===== config.mk =====
export PLATFORM = ihp-sg13g2
export DESIGN_NAME = port_afu_rst_sequencer
export DESIGN_NICKNAME = d
export VERILOG_FILES = /design/src/rtl/port_afu_rst_sequencer.sv
export SDC_FILE = /design/constraint.sdc
export NUM_CORES = 1
export LEC_CHECK = 0
export BUFFER_PORTS_ARGS = -buffer_cell sg13g2_buf_2
export CAP_MARGIN = 20
export CORE_MARGIN = 20
export CORE_UTILIZATION = 40
export DETAILED_ROUTE_END_ITERATION = 7
export PLACE_DENSITY_LB_ADDON = 0.08
export SKIP_CTS_REPAIR_TIMING = 1
export SLEW_MARGIN = 20
export SYNTH_ARGS = -nofsm -noshare
export SYNTH_HDL_FRONTEND = slang
export SYNTH_SLANG_ARGS = --single-unit

===== constraint.sdc =====
create_clock -name clk -period 5.45 [get_ports clk]
set_input_delay 1.09 -clock clk [delete_from_list [all_inputs] [get_ports clk]]
set_output_delay 1.09 -clock clk [all_outputs]
set_load 0.02 [all_outputs]

===== src/rtl/port_afu_rst_sequencer.sv =====
// port_afu_rst_sequencer: per-port AFU reset sequencing with TX drain, timeout and global mode
module port_afu_rst_sequencer #(
    parameter int PG_NUM_PORTS  = 4,
    parameter int RST_CYCLES    = 16,
    parameter int SETTLE_CYCLES = 8,
    parameter int DRAIN_TIMEOUT = 1024,
    parameter int GLOBAL_MODE   = 0
) (
    input  logic                    clk,
    input  logic                    rst,
    input  logic [PG_NUM_PORTS-1:0] rst_req,
    input  logic [PG_NUM_PORTS-1:0] tx_a_tvalid,
    input  logic [PG_NUM_PORTS-1:0] tx_a_tready,
    input  logic [PG_NUM_PORTS-1:0] tx_a_tlast,
    input  logic [PG_NUM_PORTS-1:0] tx_b_tvalid,
    input  logic [PG_NUM_PORTS-1:0] tx_b_tready,
    input  logic [PG_NUM_PORTS-1:0] tx_b_tlast,
    output logic [PG_NUM_PORTS-1:0] tx_gate,
    output logic [PG_NUM_PORTS-1:0] port_rst_n,
    output logic [PG_NUM_PORTS-1:0] port_busy,
    output logic [PG_NUM_PORTS-1:0] rst_done,
    output logic [PG_NUM_PORTS-1:0] drain_timeout
);
    localparam int N   = PG_NUM_PORTS;
    localparam int MX0 = RST_CYCLES > SETTLE_CYCLES ? RST_CYCLES : SETTLE_CYCLES;
    localparam int MX  = MX0 > DRAIN_TIMEOUT ? MX0 : DRAIN_TIMEOUT;
    localparam int CW  = $clog2(MX) + 1;
    localparam logic [CW-1:0] R_END = CW'(RST_CYCLES - 1);
    localparam logic [CW-1:0] S_END = CW'(SETTLE_CYCLES - 1);
    localparam logic [CW-1:0] D_END = CW'(DRAIN_TIMEOUT - 1);

    typedef enum logic [1:0] {RUN, DRAIN, HOLD, RELEASE} state_t;

    state_t        st     [N];
    state_t        st_nx  [N];
    logic [CW-1:0] cnt    [N];
    logic [CW-1:0] cnt_nx [N];
    logic [N-1:0]  in_a, in_b, in_a_nx, in_b_nx, clr;
    logic [N-1:0]  pend, pend_nx, dto, dto_nx;
    logic [N-1:0]  req, drained, tmo, ex;
    logic          all_dr;

    // next-state, counters, in-packet tracking and outputs for every port
    always_comb begin
        req     = GLOBAL_MODE != 0 ? {N{|rst_req}} : rst_req;
        in_a_nx = (tx_a_tvalid & tx_a_tready & ~tx_a_tlast) | (~(tx_a_tvalid & tx_a_tready) & in_a);
        in_b_nx = (tx_b_tvalid & tx_b_tready & ~tx_b_tlast) | (~(tx_b_tvalid & tx_b_tready) & in_b);
        drained = ~in_a_nx & ~in_b_nx;
        all_dr  = &drained;
        for (int i = 0; i < N; i++) begin
            st_nx[i]      = st[i];
            cnt_nx[i]     = &cnt[i] ? cnt[i] : cnt[i] + 1'b1;
            pend_nx[i]    = pend[i];
            dto_nx[i]     = dto[i] & ~req[i];
            tmo[i]        = DRAIN_TIMEOUT != 0 && cnt[i] == D_END;
            ex[i]         = GLOBAL_MODE != 0 ? all_dr : drained[i];
            case (st[i])
                RUN: begin
                    cnt_nx[i] = '0;
                    if (req[i] | pend[i]) begin
                        st_nx[i]   = DRAIN;
                        pend_nx[i] = 1'b0;
                    end
                end
                DRAIN: if (ex[i] | tmo[i]) begin
                    st_nx[i]  = HOLD;
                    cnt_nx[i] = '0;
                    dto_nx[i] = dto_nx[i] | (tmo[i] & ~drained[i]);
                end
                HOLD: if (cnt[i] == R_END) begin
                    st_nx[i]  = RELEASE;
                    cnt_nx[i] = '0;
                end
                RELEASE: begin
                    pend_nx[i] = pend[i] | req[i];
                    if (cnt[i] == S_END) begin
                        st_nx[i]  = RUN;
                        cnt_nx[i] = '0;
                    end
                end
            endcase
            clr[i]           = st[i] == HOLD || st_nx[i] == HOLD;
            tx_gate[i]       = st[i] == RUN || in_a[i] || in_b[i];
            port_rst_n[i]    = st[i] != HOLD;
            port_busy[i]     = st[i] != RUN;
            rst_done[i]      = st[i] == RELEASE && cnt[i] == S_END;
        end
        drain_timeout = dto;
    end

    // state registers; reset parks every port in HOLD so power-up follows the normal release flow
    always_ff @(posedge clk or posedge rst) begin
        if (rst) begin
            for (int i = 0; i < N; i++) begin
                st[i]  <= HOLD;
                cnt[i] <= '0;
            end
            in_a <= '0;
            in_b <= '0;
            pend <= '0;
            dto  <= '0;
        end else begin
            for (int i = 0; i < N; i++) begin
                st[i]  <= st_nx[i];
                cnt[i] <= cnt_nx[i];
            end
            in_a <= in_a_nx & ~clr;
            in_b <= in_b_nx & ~clr;
            pend <= pend_nx;
            dto  <= dto_nx;
        end
    end
endmodule

# Yosys cells after proc, flatten, opt, wreduce, memory -nomap -nowiden

Index checks and enable logic that the tools add are counted.

Bitwise operators: 46
Divide/modulo/power cells: 0
Eq/ne operators: 36
$lt $le $gt $ge: 0
Add/sub/neg operators: 4
Multiply operators: 0
Reductions and logical operators: 36
Shift operators: 0
Muxes and demuxes: 56

Operator list:

| kind                  | count |
|---|---|
| $mux 11               | 16 |
| $pmux 11 s4           | 4 |
| $add 11x1->11 const B | 4 |
| $eq 11x10->1 const B  | 4 |
| $eq 11x3->1 const B   | 4 |
| $eq 11x4->1 const B   | 4 |
| $reduce_and 11->1     | 4 |
| $and 4x4->4           | 9 |
| $mux 2                | 16 |
| $pmux 2 s4            | 4 |
| $not 4->4             | 7 |
| $eq 2x2->1 const B    | 12 |
| $ne 2x2->1 const B    | 8 |
| $reduce_bool 2->1     | 8 |
| $logic_or 1x1->1      | 12 |
| $mux 1                | 12 |
| $or 1x1->1            | 12 |
| $and 1x1->1           | 8 |
| $eq 2x1->1 const B    | 4 |
| $logic_not 2->1       | 4 |
| $not 1->1             | 8 |
| $or 4x4->4            | 2 |
| $pmux 1 s2            | 4 |
| $reduce_and 2->1      | 4 |
| $logic_and 1x1->1     | 4 |

Bits in latches: 0
Bits in read-only memories: 0
Register bits: 68
Memories: 0
Input bits: 30
Bits in writable memories: 0

# Depth between registers and ports, before layout

Gate-level depths: netlist of run 1.

Word-level depth: 13
Mapped depth: 7
Mapped depth without buffers: 5

# Worst setup path before layout of run 1

OpenSTA, ideal clock, no wires.

Path kind: register -> output
From: register cnt[29] (netlist name)
To: output port rst_done[1]
Data arrival time: 911 ps
Slack: 3449 ps
Data required time: 4360 ps
Stages on the path, launching flop included: 4
Cells stage by stage: dfrbpq_1 -> nor4_1 -> nand3b_1 -> nor4_1

Word-level cells in the longest chain between the ends: 2

Ends and longest elaborated chain:

| element                           | RTL line | text |
|---|---|---|
| from (decl)                       | 36       | `logic [CW-1:0] cnt [N];` |
| from (signal, indexed assignment) | 105      | `cnt[i] <= cnt_nx[i];` |
| $eq 11x3->1                       | 86       | `rst_done[i] = st[i] == RELEASE && cnt[i] == S_END;` |
| $logic_and 1x1->1                 | 86       |  |
| to (decl)                         | 21       | `output logic [PG_NUM_PORTS-1:0] rst_done,` |

No other way between the ends.

# Worst setup path after layout of run 1

From: register cnt[19] (netlist name)
To: output port rst_done[2]

The elaborated chain is that of the path after synthesis.

==> impl_metrics.csv, run 1 <==
group,metric,value,unit
min_path,hold_class,"flop to flop",
grt,grt_pass1_wl,18100,um
routing,first_pass_iters,4,
sta,skew,0.00624,ns
grt,grt.busiest_layer,"Metal2",
routing,initialDrtViolationCount,107,
grt,grt_overflow,0,
setup_path,startpoint_type,"flop",
sta,setup_viol,0,
sta,setup_tns,0,ns
power,power.density,183,nW/um^2
sta,rsz0062_at_grt,"no",
layout,final_util,48.4,%
routing,metal2Wirelength,5920,um
grt,grt_pass1_vias,3057,
floorplanning,core,15300,sq um
power,leakage,533,nW
floorplanning,num_rows,32,
floorplanning,ioPinCount,50,
layout,drive_above_1_share,15.0,%
layout,fin_cells,479,
grt,metal3_usage,8.61,%
layout,fin_nets,499,
clock_tree,path_clk_slew,0.03,ns
sta,min_period_over_period,44.9,%
grt,antenna_found_initial,0,
floorplanning,die_w,167,um
routing,drcViolationCount,0,
sta,max-slew-margin-rel,82.2,%
grt,grt_start_max_net_pins,17,
clock_tree,cts_buffers,17,
clock_tree,cts_htree_levels,4,
routing,postRouteAntennaNets,0,
synthesis,ys_warn_count,1,
floorplanning,die-area,27900,sq um
grt,track_usage,5.36,%
sta,timing.fmax,409,MHz
floorplanning,start_util,42.2,%
synthesis,synthesis.area,6470,sq um
clock_tree,clk_latency,0.32,ns
place,place_congestion,0.501,
setup_path,worstPathArrival,1.36,ns
layout,area_delta_synth_final,14.6,%
status,outcome,"finished, violations left",
synthesis,synth.avg_cell_area,16.4,sq um
routing,vias_per_cell,6.30,
routing,via_count,3019,
routing,metal3WireLength,4720,um
layout,diodes,0,
place,dp_hpwl,8150,um
routing,detail_route.wl_per_cell,22.5,um
sta,drv_fanout,1,
setup_path,worstSetupEndpointType,"output pin",
setup_path,cp_max_fo,8,
synthesis,synth-seq-cells,68,
clock_tree,clockBufferDepth,2,
sta,final_hold_viol_count,0,
status,violations,"max-fanout violations",
layout,nFillCells,907,
synthesis,ys_types,33,
grt,grt_util_metal4,0,%
floorplanning,nWellTaps,0,
clock_tree,clock-sinks,68,
grt,use_metal2,13.4,%
synthesis,synth.net_count,424,
power,vdd_drop_max,2.87,mV
sta,tightestPinTransition,0.446,ns
synthesis,yosysSeqAreaShare,51.5,%
setup_path,crit_type,"flop to output pin",
setup_path,required,4.36,ns
floorplanning,fp.dieH,167,um
place,port_buffers,49,
clock_tree,cts_tree,"built",
routing,routed_wirelength,10800,um
clock_tree,root_buffer,"buf_4",
run,maxCapViolations,0,
synthesis,synth_cells,394,
sta,post-route-min-period,2.45,ns
place,placed_cells,450,
sta,slew_viol_final,0,
routing,dr_wl_metal4,142,um
[stage by stage]
stage          cell area, sq um  hold slack [ns]  power, mW  setup slack (ns)
2_1_floorplan              6470            0.265      0.939              2.96
3_3_place_gp               6950            0.281      0.993              3.32
3_5_place_dp               6950            0.282      0.995              3.27
4_1_cts                    7410            0.292       1.37              2.99
5_1_grt                    7410            0.304       1.42              2.85
6_report                   7410            0.289       1.36              3.00
[Yosys cell counts (all sizes together)]
cell type	count	area (sq um)
dfrbpq	68	3330
a21oi	45	414
nand2	31	225
nor2	28	203
nor3	26	250
nand3	25	227
inv	20	109
o21ai	20	181
nand2b	13	118
nand4	12	131
nor2b	12	112
a21o	11	140
a22oi	8	86.8
and2	8	72.6
and4	8	116
nor4	8	98.0
xnor2	8	116
xor2	8	116
buf	7	61.7
and3	6	76.2
or2	6	56.2
nand3b	5	63.5
or3	5	63.5
mux2	4	72.6
a221oi	1	14.5
or4	1	14.5
[cells in the final DEF, fill, tap and decap left out, drive strengths merged, types with 13 or more instances in the layout]
| cell type | Yosys | final |
|---|---|---|
| nand2b | 13 | 13 |
| buf | 7 | 80 |
| dfrbpq | 68 | 68 |
| nor2 | 28 | 28 |
| o21ai | 20 | 20 |
| nor3 | 26 | 26 |
| inv | 20 | 32 |
| nand3 | 25 | 25 |
| a21oi | 45 | 45 |
| nand2 | 31 | 31 |
[logic make-up (layout without fill, tap and decap cells)]
logic type / after synthesis / in the layout / share of synthesized area [%]
buffers and inverters: 27 / 112 / 2.64
AO/OA/AOI/OAI: 85 / 85 / 12.9
multiplexers: 4 / 4 / 1.12
XOR/XNOR: 16 / 16 / 3.59
flip-flops: 68 / 68 / 51.5
AND/OR/NAND/NOR: 194 / 194 / 28.2
[worst paths after layout]
path	from	end	slack [ns]	cells past startpoint
worst min-delay path	drain_timeout[1]	drain_timeout[1]	0.29	2
min in group asynchronous	rst	st[4]	1.11	2
max in group asynchronous	rst	cnt[1]	3.62	5
worst max register to register	cnt[33]	cnt[37]	3.83	5
worst min register to register	drain_timeout[1]	drain_timeout[1]	0.29	2
worst max-delay path	cnt[19]	rst_done[2]	3.00	5
[where the power goes]
part | internal [mW] | switching, mW
clock | 0.227 | 0.141
sequential | 0.754 | 0.0477
combinational | 0.0928 | 0.0933
[per-layer routing]
metal,share of wire (%),up-vias
Metal4,1.3,0
Metal3,44,32
Metal2,55,1368
Metal1,-,1619
Metal5,0,-
[sequential cells by signal, summed over array words and instances, names as in the netlist]
signal / count
in_a: 4
st: 8
pend: 4
drain_timeout: 4
in_b: 4
cnt: 44
[worst max-delay path: stages, from the launching register on]
cell      delay [ns]
dfrbpq_1        0.23
or4_1           0.23
nor3_1          0.18
nand3b_1        0.19
nor2_1          0.09
buf_2           0.12
[layout make-up]
type                       count  area [sq um]  share of cell area [%]
inverter                      20           109                    1.47
sequential                    68          3330                    44.9
multi-input combinational    299          2970                    40.0
clock buffer                  17           392                    5.29
clock inverter                12          65.3                   0.881
timing repair buffer          63           546                    7.37
(Power assumes the default switching activity.)
==> run 2: changes to the inputs <==
clock period = 2.45 ns   (was 5.45 ns; I/O delays follow)
==> run 2 against run 1 <==
Compared with the run above: register-to-register slack got worse by 2.9 ns; clock-buffer cell count is the same; the run still ends with max-fanout violations unresolved; worst setup slack got worse by 2.4 ns; worst hold slack lost 0.0024 ns; sequential share of layout area barely moved; largest cell class unchanged; global-route usage grew 0.28 points; non-clock buffer count is 1 higher; die area did not move; first-iteration DRC count increased by 67%; flip-flop and latch count unchanged; sequential power is 120% higher.
==> impl_metrics.csv, run 2 (same netlist as run 1, synthesis figures left out) <==
group,metric,value,unit
floorplanning,die_w,167,um
setup_path,path_buf_inv,1,
place,dp_hpwl,8130,um
grt,antenna_found_initial,0,
layout,drive_above_1_share,15.0,%
setup_path,slowest_stage,"dfrbpq_1",
routing,detail_route.wl_per_cell,22.9,um
power,leakage,531,nW
floorplanning,nWellTaps,0,
setup_path,crit_type,"flop to output pin",
power,vdd_drop_max,5.21,mV
layout,fin_nets,500,
sta,setup_slack,0.584,ns
clock_tree,root_buffer,"buf_4",
place,place_congestion,0.502,
routing,drcViolationCount,0,
sta,tightestPinTransition,0.429,ns
setup_path,critical_path.top_delay_family,"simple AND/OR/NAND/NOR gates",
sta,setup_tns,0,ns
sta,slew_viol_final,0,
grt,grt_overflow,0,
run,maxCapViolations,0,
routing,vias_per_cell,6.16,
sta,timing.hold.ws,0.286,ns
setup_path,critPathMaxStageDelay,0.23,ns
setup_path,worstSetupEndpointType,"output pin",
layout,final_cell_mix,"dfrbpq_1 (68), buf_2 (49), a21oi_1 (44)",
sta,timing.fmax,536,MHz
sta,max-slew-margin-rel,82.9,%
min_path,hold_class,"flop to flop",
setup_path,worstPathArrival,1.38,ns
setup_path,crit_chain,"or4_1 > nor3_1 > nand3b_1 > nor2_1 > buf_2",
place,port_buffers,49,
sta,skew,0.00288,ns
floorplanning,core,15300,sq um
floorplanning,fp.dieH,167,um
sta,rsz0062_at_grt,"no",
floorplanning,start_util,42.2,%
place,placement.setup.worst_slack,0.883,ns
floorplanning,die-area,27900,sq um
grt,grt_pass1_wl,18500,um
layout,largest_register,"cnt",
routing,first_pass_iters,5,
clock_tree,path_clk_slew,0.03,ns
status,violations,"max-fanout violations",
layout,final_common_cell,"dfrbpq_1",
grt,grt_pass1_vias,3137,
sta,drv_fanout,1,
sta,final_hold_viol_count,0,
setup_path,startpoint_type,"flop",
sta,setup_viol,0,
sta,min_period_over_period,76.2,%
routing,via_count,2955,
layout,diodes,0,
routing,postRouteAntennaNets,0,
clock_tree,cts_buffers,17,
power,power.density,408,nW/um^2
status,outcome,"finished, violations left",
grt,track_usage,5.64,%
floorplanning,ioPinCount,50,
clock_tree,clock-sinks,68,
layout,largest_reg_flops,44,
setup_path,required,1.96,ns
clock_tree,clockBufferDepth,2,
clock_tree,clk_latency,0.33,ns
layout,top_regs,"cnt x44, st x8",
routing,initialDrtViolationCount,179,
grt,grt_start_max_net_pins,17,
clock_tree,cts_tree,"built",
floorplanning,num_rows,32,
place,placed_cell_area,6960,sq um
clock_tree,cts_htree_levels,4,
sta,post-route-min-period,1.87,ns
layout,finalInstanceArea,7420,sq um
setup_path,cp_max_fo,8,
routing,routed_wirelength,11000,um
layout,area_delta_synth_final,14.7,%
-- run 2: cell count changes in the layout (fill, tap and decap cells not counted), sizes merged --
| cell | delta |
|---|---|
| buf | +1 |
-- run 2: path summary, 6_finish.rpt --
kind	from	end	slack [ns]	depth (start not counted)
max in group asynchronous	rst	in_b[3]	1.44	4
max	cnt[19]	rst_done[2]	0.58	5
min in group asynchronous	rst	cnt[20]	0.48	2
min	st[5]	pend[1]	0.29	1
min reg2reg	st[5]	pend[1]	0.29	1
max reg2reg	cnt[33]	cnt[37]	0.90	5
-- run 2: worst reg2reg max path: cells and delay by family (launching register included) --
kind | cells | stage delay (ns)
flops | 1 | 0.21
simple gates | 5 | 1.20
-- run 2: cell type report --
cell class	count	area (sq um)
repair buffers	64	553
clock inverters	12	65.3
flip-flops and latches	68	3330
multi-input cells	299	2970
fillers	912	7910
clock buffers	17	392
inverters	20	109
-- run 2: routing by layer --
| metal | routed length (um) | GRT usage [%] | vias to the layer above |
|---|---|---|---|
| Metal5 | 0 | 0 | - |
| Metal4 | 84 | 0 | 0 |
| Metal3 | 4570 | 8.27 | 18 |
| Metal2 | 6330 | 15.1 | 1319 |
| Metal1 | - | - | 1618 |
-- run 2: power by group --
| part | switching [mW] | internal, mW | total, mW |
|---|---|---|---|
| registers | 0.109 | 1.68 | 1.79 |
| clock network | 0.322 | 0.506 | 0.829 |
| logic | 0.206 | 0.207 | 0.413 |
-- run 2: metrics by stage --
step	power, mW	utilization [%]	cells
2_1_floorplan	2.09	-	394
3_3_place_gp	2.21	45.4	451
3_5_place_dp	2.21	45.4	451
4_1_cts	3.06	48.4	480
5_1_grt	3.17	48.4	480
6_report	3.03	48.4	480
==> run 3: changes to the inputs <==
ABC_AREA = 1   (was unset)
clock period = 1.8 ns   (was 2.45 ns; I/O delays follow)
==> run 3 against run 2 <==
Compared with the run above: the run still ends with max-fanout violations unresolved; clock-buffer cell count did not move; cell area rose by 1.0%; combinational power fell by 72%; largest power group unchanged; synthesized cell count rose by 10%; utilization rose by 0.67 points; global-route usage fell by 0.25 points; power rose by 6.6%; critical endpoint unchanged; final cell count rose by 10%; die area fell by 0.66%; sequential power rose by 12%.
==> impl_metrics.csv, run 3 <==
group,metric,value,unit
status,outcome,"finished, violations left",
status,violations,"max-fanout violations",
place,placement.setup.worst_slack,0.209,ns
synthesis,synthMostInstantiatedCell,"inv_1",
routing,vias_per_cell,5.53,
power,p_seq_share,62.1,%
grt,grt_pass1_wl,17600,um
clock_tree,cts_buffers,17,
setup_path,worstSetupEndpointType,"output pin",
floorplanning,die_w,167,um
floorplanning,core,15300,sq um
synthesis,ys_types,22,
clock_tree,cts_htree_levels,4,
layout,area_delta_synth_final,16.8,%
clock_tree,clock-sinks,68,
synthesis,synth_flop_cell,"dfrbpq_1",
setup_path,crit_chain,"inv_1 > nand4_1 > nor4_2 > nand3_1 > nor2_1 > buf_2",
setup_path,critPathMaxStageDelay,0.19,ns
sta,post-route-min-period,1.67,ns
synthesis,yosys-top-cells-area,"dfrbpq_1 (52%), a21oi_1 (8.1%), nand2_1 (8.0%)",
sta,slew_viol_final,0,
sta,skew,0.00373,ns
power,power.density,431,nW/um^2
routing,drcViolationCount,0,
layout,fin_cells,530,
routing,dr_wl_metal4,164,um
place,port_buffers,49,
layout,top_regs,"cnt x44, st x8",
layout,largest_register,"cnt",
sta,max-slew-margin-rel,89.3,%
layout,nFillCells,930,
clock_tree,path_clk_slew,0.03,ns
power,vdd_drop_max,7.95,mV
sta,drv_fanout,1,
grt,grt_overflow,0,
setup_path,startpoint_type,"flop",
routing,routed_wirelength,10500,um
layout,multi_input_area,2670,sq um
synthesis,synth_top_area_cell,"dfrbpq_1",
synthesis,synth.avg_cell_area,14.8,sq um
layout,diodes,0,
layout,final_common_cell,"inv_1",
floorplanning,nWellTaps,0,
place,place_congestion,0.543,
sta,timing.fmax,599,MHz
clock_tree,clockBufferDepth,2,
setup_path,crit_type,"flop to output pin",
clock_tree,root_buffer,"buf_4",
grt,grt_start_max_net_pins,17,
synthesis,synth.net_count,464,
layout,largest_reg_flops,44,
routing,postRouteAntennaNets,0,
synthesis,synth_commonest_cells,"inv_1 (81), nand2_1 (71), dfrbpq_1 (68), a21oi_1 (57), nor2_1 (41)",
routing,via_count,2929,
sta,tightestPinTransition,0.268,ns
place,placed_cell_area,7000,sq um
power,leakage,518,nW
setup_path,worstPathArrival,1.31,ns
sta,min_period_over_period,92.7,%
clock_tree,cts_tree,"built",
power,pwr-share-comb,3.6,%
setup_path,path_buf_inv,2,
power,switching_share,15.2,%
place,dp_hpwl,8260,um
run,maxCapViolations,0,
floorplanning,fp.dieH,167,um
sta,setup_slack,0.132,ns
place,placed_cells,501,
floorplanning,start_util,42.0,%
floorplanning,die-area,27800,sq um
power,p_int,2.74,mW
layout,drive_above_1_share,17.7,%
routing,detail_route.wl_per_cell,19.9,um
routing,initialDrtViolationCount,113,
routing,first_pass_iters,4,
layout,final_cell_mix,"inv_1 (93), nand2_1 (71), dfrbpq_1 (68)",
setup_path,cp_max_fo,4,
grt,track_usage,5.40,%
sta,timing.hold.ws,0.175,ns
floorplanning,ioPinCount,50,
synthesis,yosysTopAreaCellShare,51.9,%
synthesis,synthesis.area,6410,sq um
synthesis,synth-seq-cells,68,
synthesis,ys_warn_count,1,
min_path,hold_class,"input port to flop",
grt,antenna_found_initial,0,
routing,metal3WireLength,4640,um
setup_path,slowest_stage,"nor4_2",
sta,setup_tns,0,ns
synthesis,yosysSeqAreaShare,51.9,%
setup_path,critical_path.top_delay_family,"simple AND/OR/NAND/NOR gates",
sta,final_hold_viol_count,0,
sta,setup_viol,0,
layout,seqCellArea,3330,sq um
power,p_switching,490,uW
floorplanning,num_rows,32,
grt,grt_pass1_vias,3011,
clock_tree,clk_latency,0.33,ns
power,pwr-share-clk,34.4,%
layout,finalInstanceArea,7490,sq um
routing,metal2Wirelength,5720,um
setup_path,required,1.44,ns
synthesis,synth_cells,434,
layout,fin_nets,550,
==> run 3: cell count changes after synthesis, sizes merged, moves of 7 or more <==
cell | before | now
a21o | 11 | 0
a21oi | 45 | 61
nand3 | 25 | 14
o21ai | 20 | 11
xnor2 | 8 | 22
xor2 | 8 | 0
nand2 | 31 | 78
nor2 | 28 | 41
inv | 20 | 81
nor3 | 26 | 14
and2 | 8 | 1
and4 | 8 | 0
==> run 3: final cells by class <==
type                       instances  area share (%)
clock buffer                      17            5.23
timing repair buffer              68            7.97
multi-input combinational        284            35.6
inverter                          81            5.88
sequential                        68            44.5
clock inverter                    12           0.872
==> run 3: worst register-to-register path: stages, from the launching register on <==
cell and delay [ns]:
dfrbpq_1 0.21, nand2_2 0.09, nor3_2 0.15, nand4_1 0.28, nor3_2 0.18, nand3_1 0.20, nand2_1 0.09, nor2b_1 0.16
nand2_1 0.07, nand2_1 0.05, nor2b_1 0.04
==> run 3: routing by layer <==
| metal | track usage [%] | share of wire [%] |
|---|---|---|
| Metal2 | 13.4 | 54 |
| Metal3 | 8.69 | 44 |
| Metal4 | 0 | 1.6 |
| Metal5 | 0 | 0.038 |
==> run 3: final timing paths <==
check,startpoint,end,slack (ns),depth (start not counted)
max reg2reg,cnt[22],in_b[1],0.18,10
min reg2reg,drain_timeout[1],drain_timeout[1],0.29,2
min,rst_req[1],drain_timeout[1],0.17,2
min in group asynchronous,rst,cnt[38],0.35,2
max,cnt[18],rst_done[2],0.13,6
max in group asynchronous,rst,cnt[27],1.01,4
==> run 3: kinds of logic (layout without fill, tap and decap cells) <==
family,after synthesis,count (layout),share of synthesized area [%]
AO/OA/AOI/OAI,79,79,11.8
XOR/XNOR,22,22,4.98
buffers and inverters,82,178,6.99
flip-flops,68,68,51.9
AND/OR/NAND/NOR,183,183,24.3
==> run 3: power by group through the flow <==
| stage | combinational (mW) | clock (mW) | sequential, mW |
|---|---|---|---|
| after floorplan | 0.0651 | 0 | 2.02 |
| after global placement | 0.115 | 0 | 2.02 |
| after detailed placement | 0.117 | 0 | 2.02 |
| after CTS | 0.117 | 1.14 | 2.00 |
| after global routing | 0.130 | 1.20 | 2.00 |
| final | 0.115 | 1.11 | 2.00 |
==> run 3: through the flow <==
| stage | utilization (%) | power [mW] |
|---|---|---|
| 5_1_grt | 49.1 | 3.34 |
| 3_5_place_dp | 45.9 | 2.14 |
| 4_1_cts | 48.9 | 3.26 |
| 6_report | 49.1 | 3.23 |
| 2_1_floorplan | - | 2.09 |
| 3_3_place_gp | 45.9 | 2.14 |
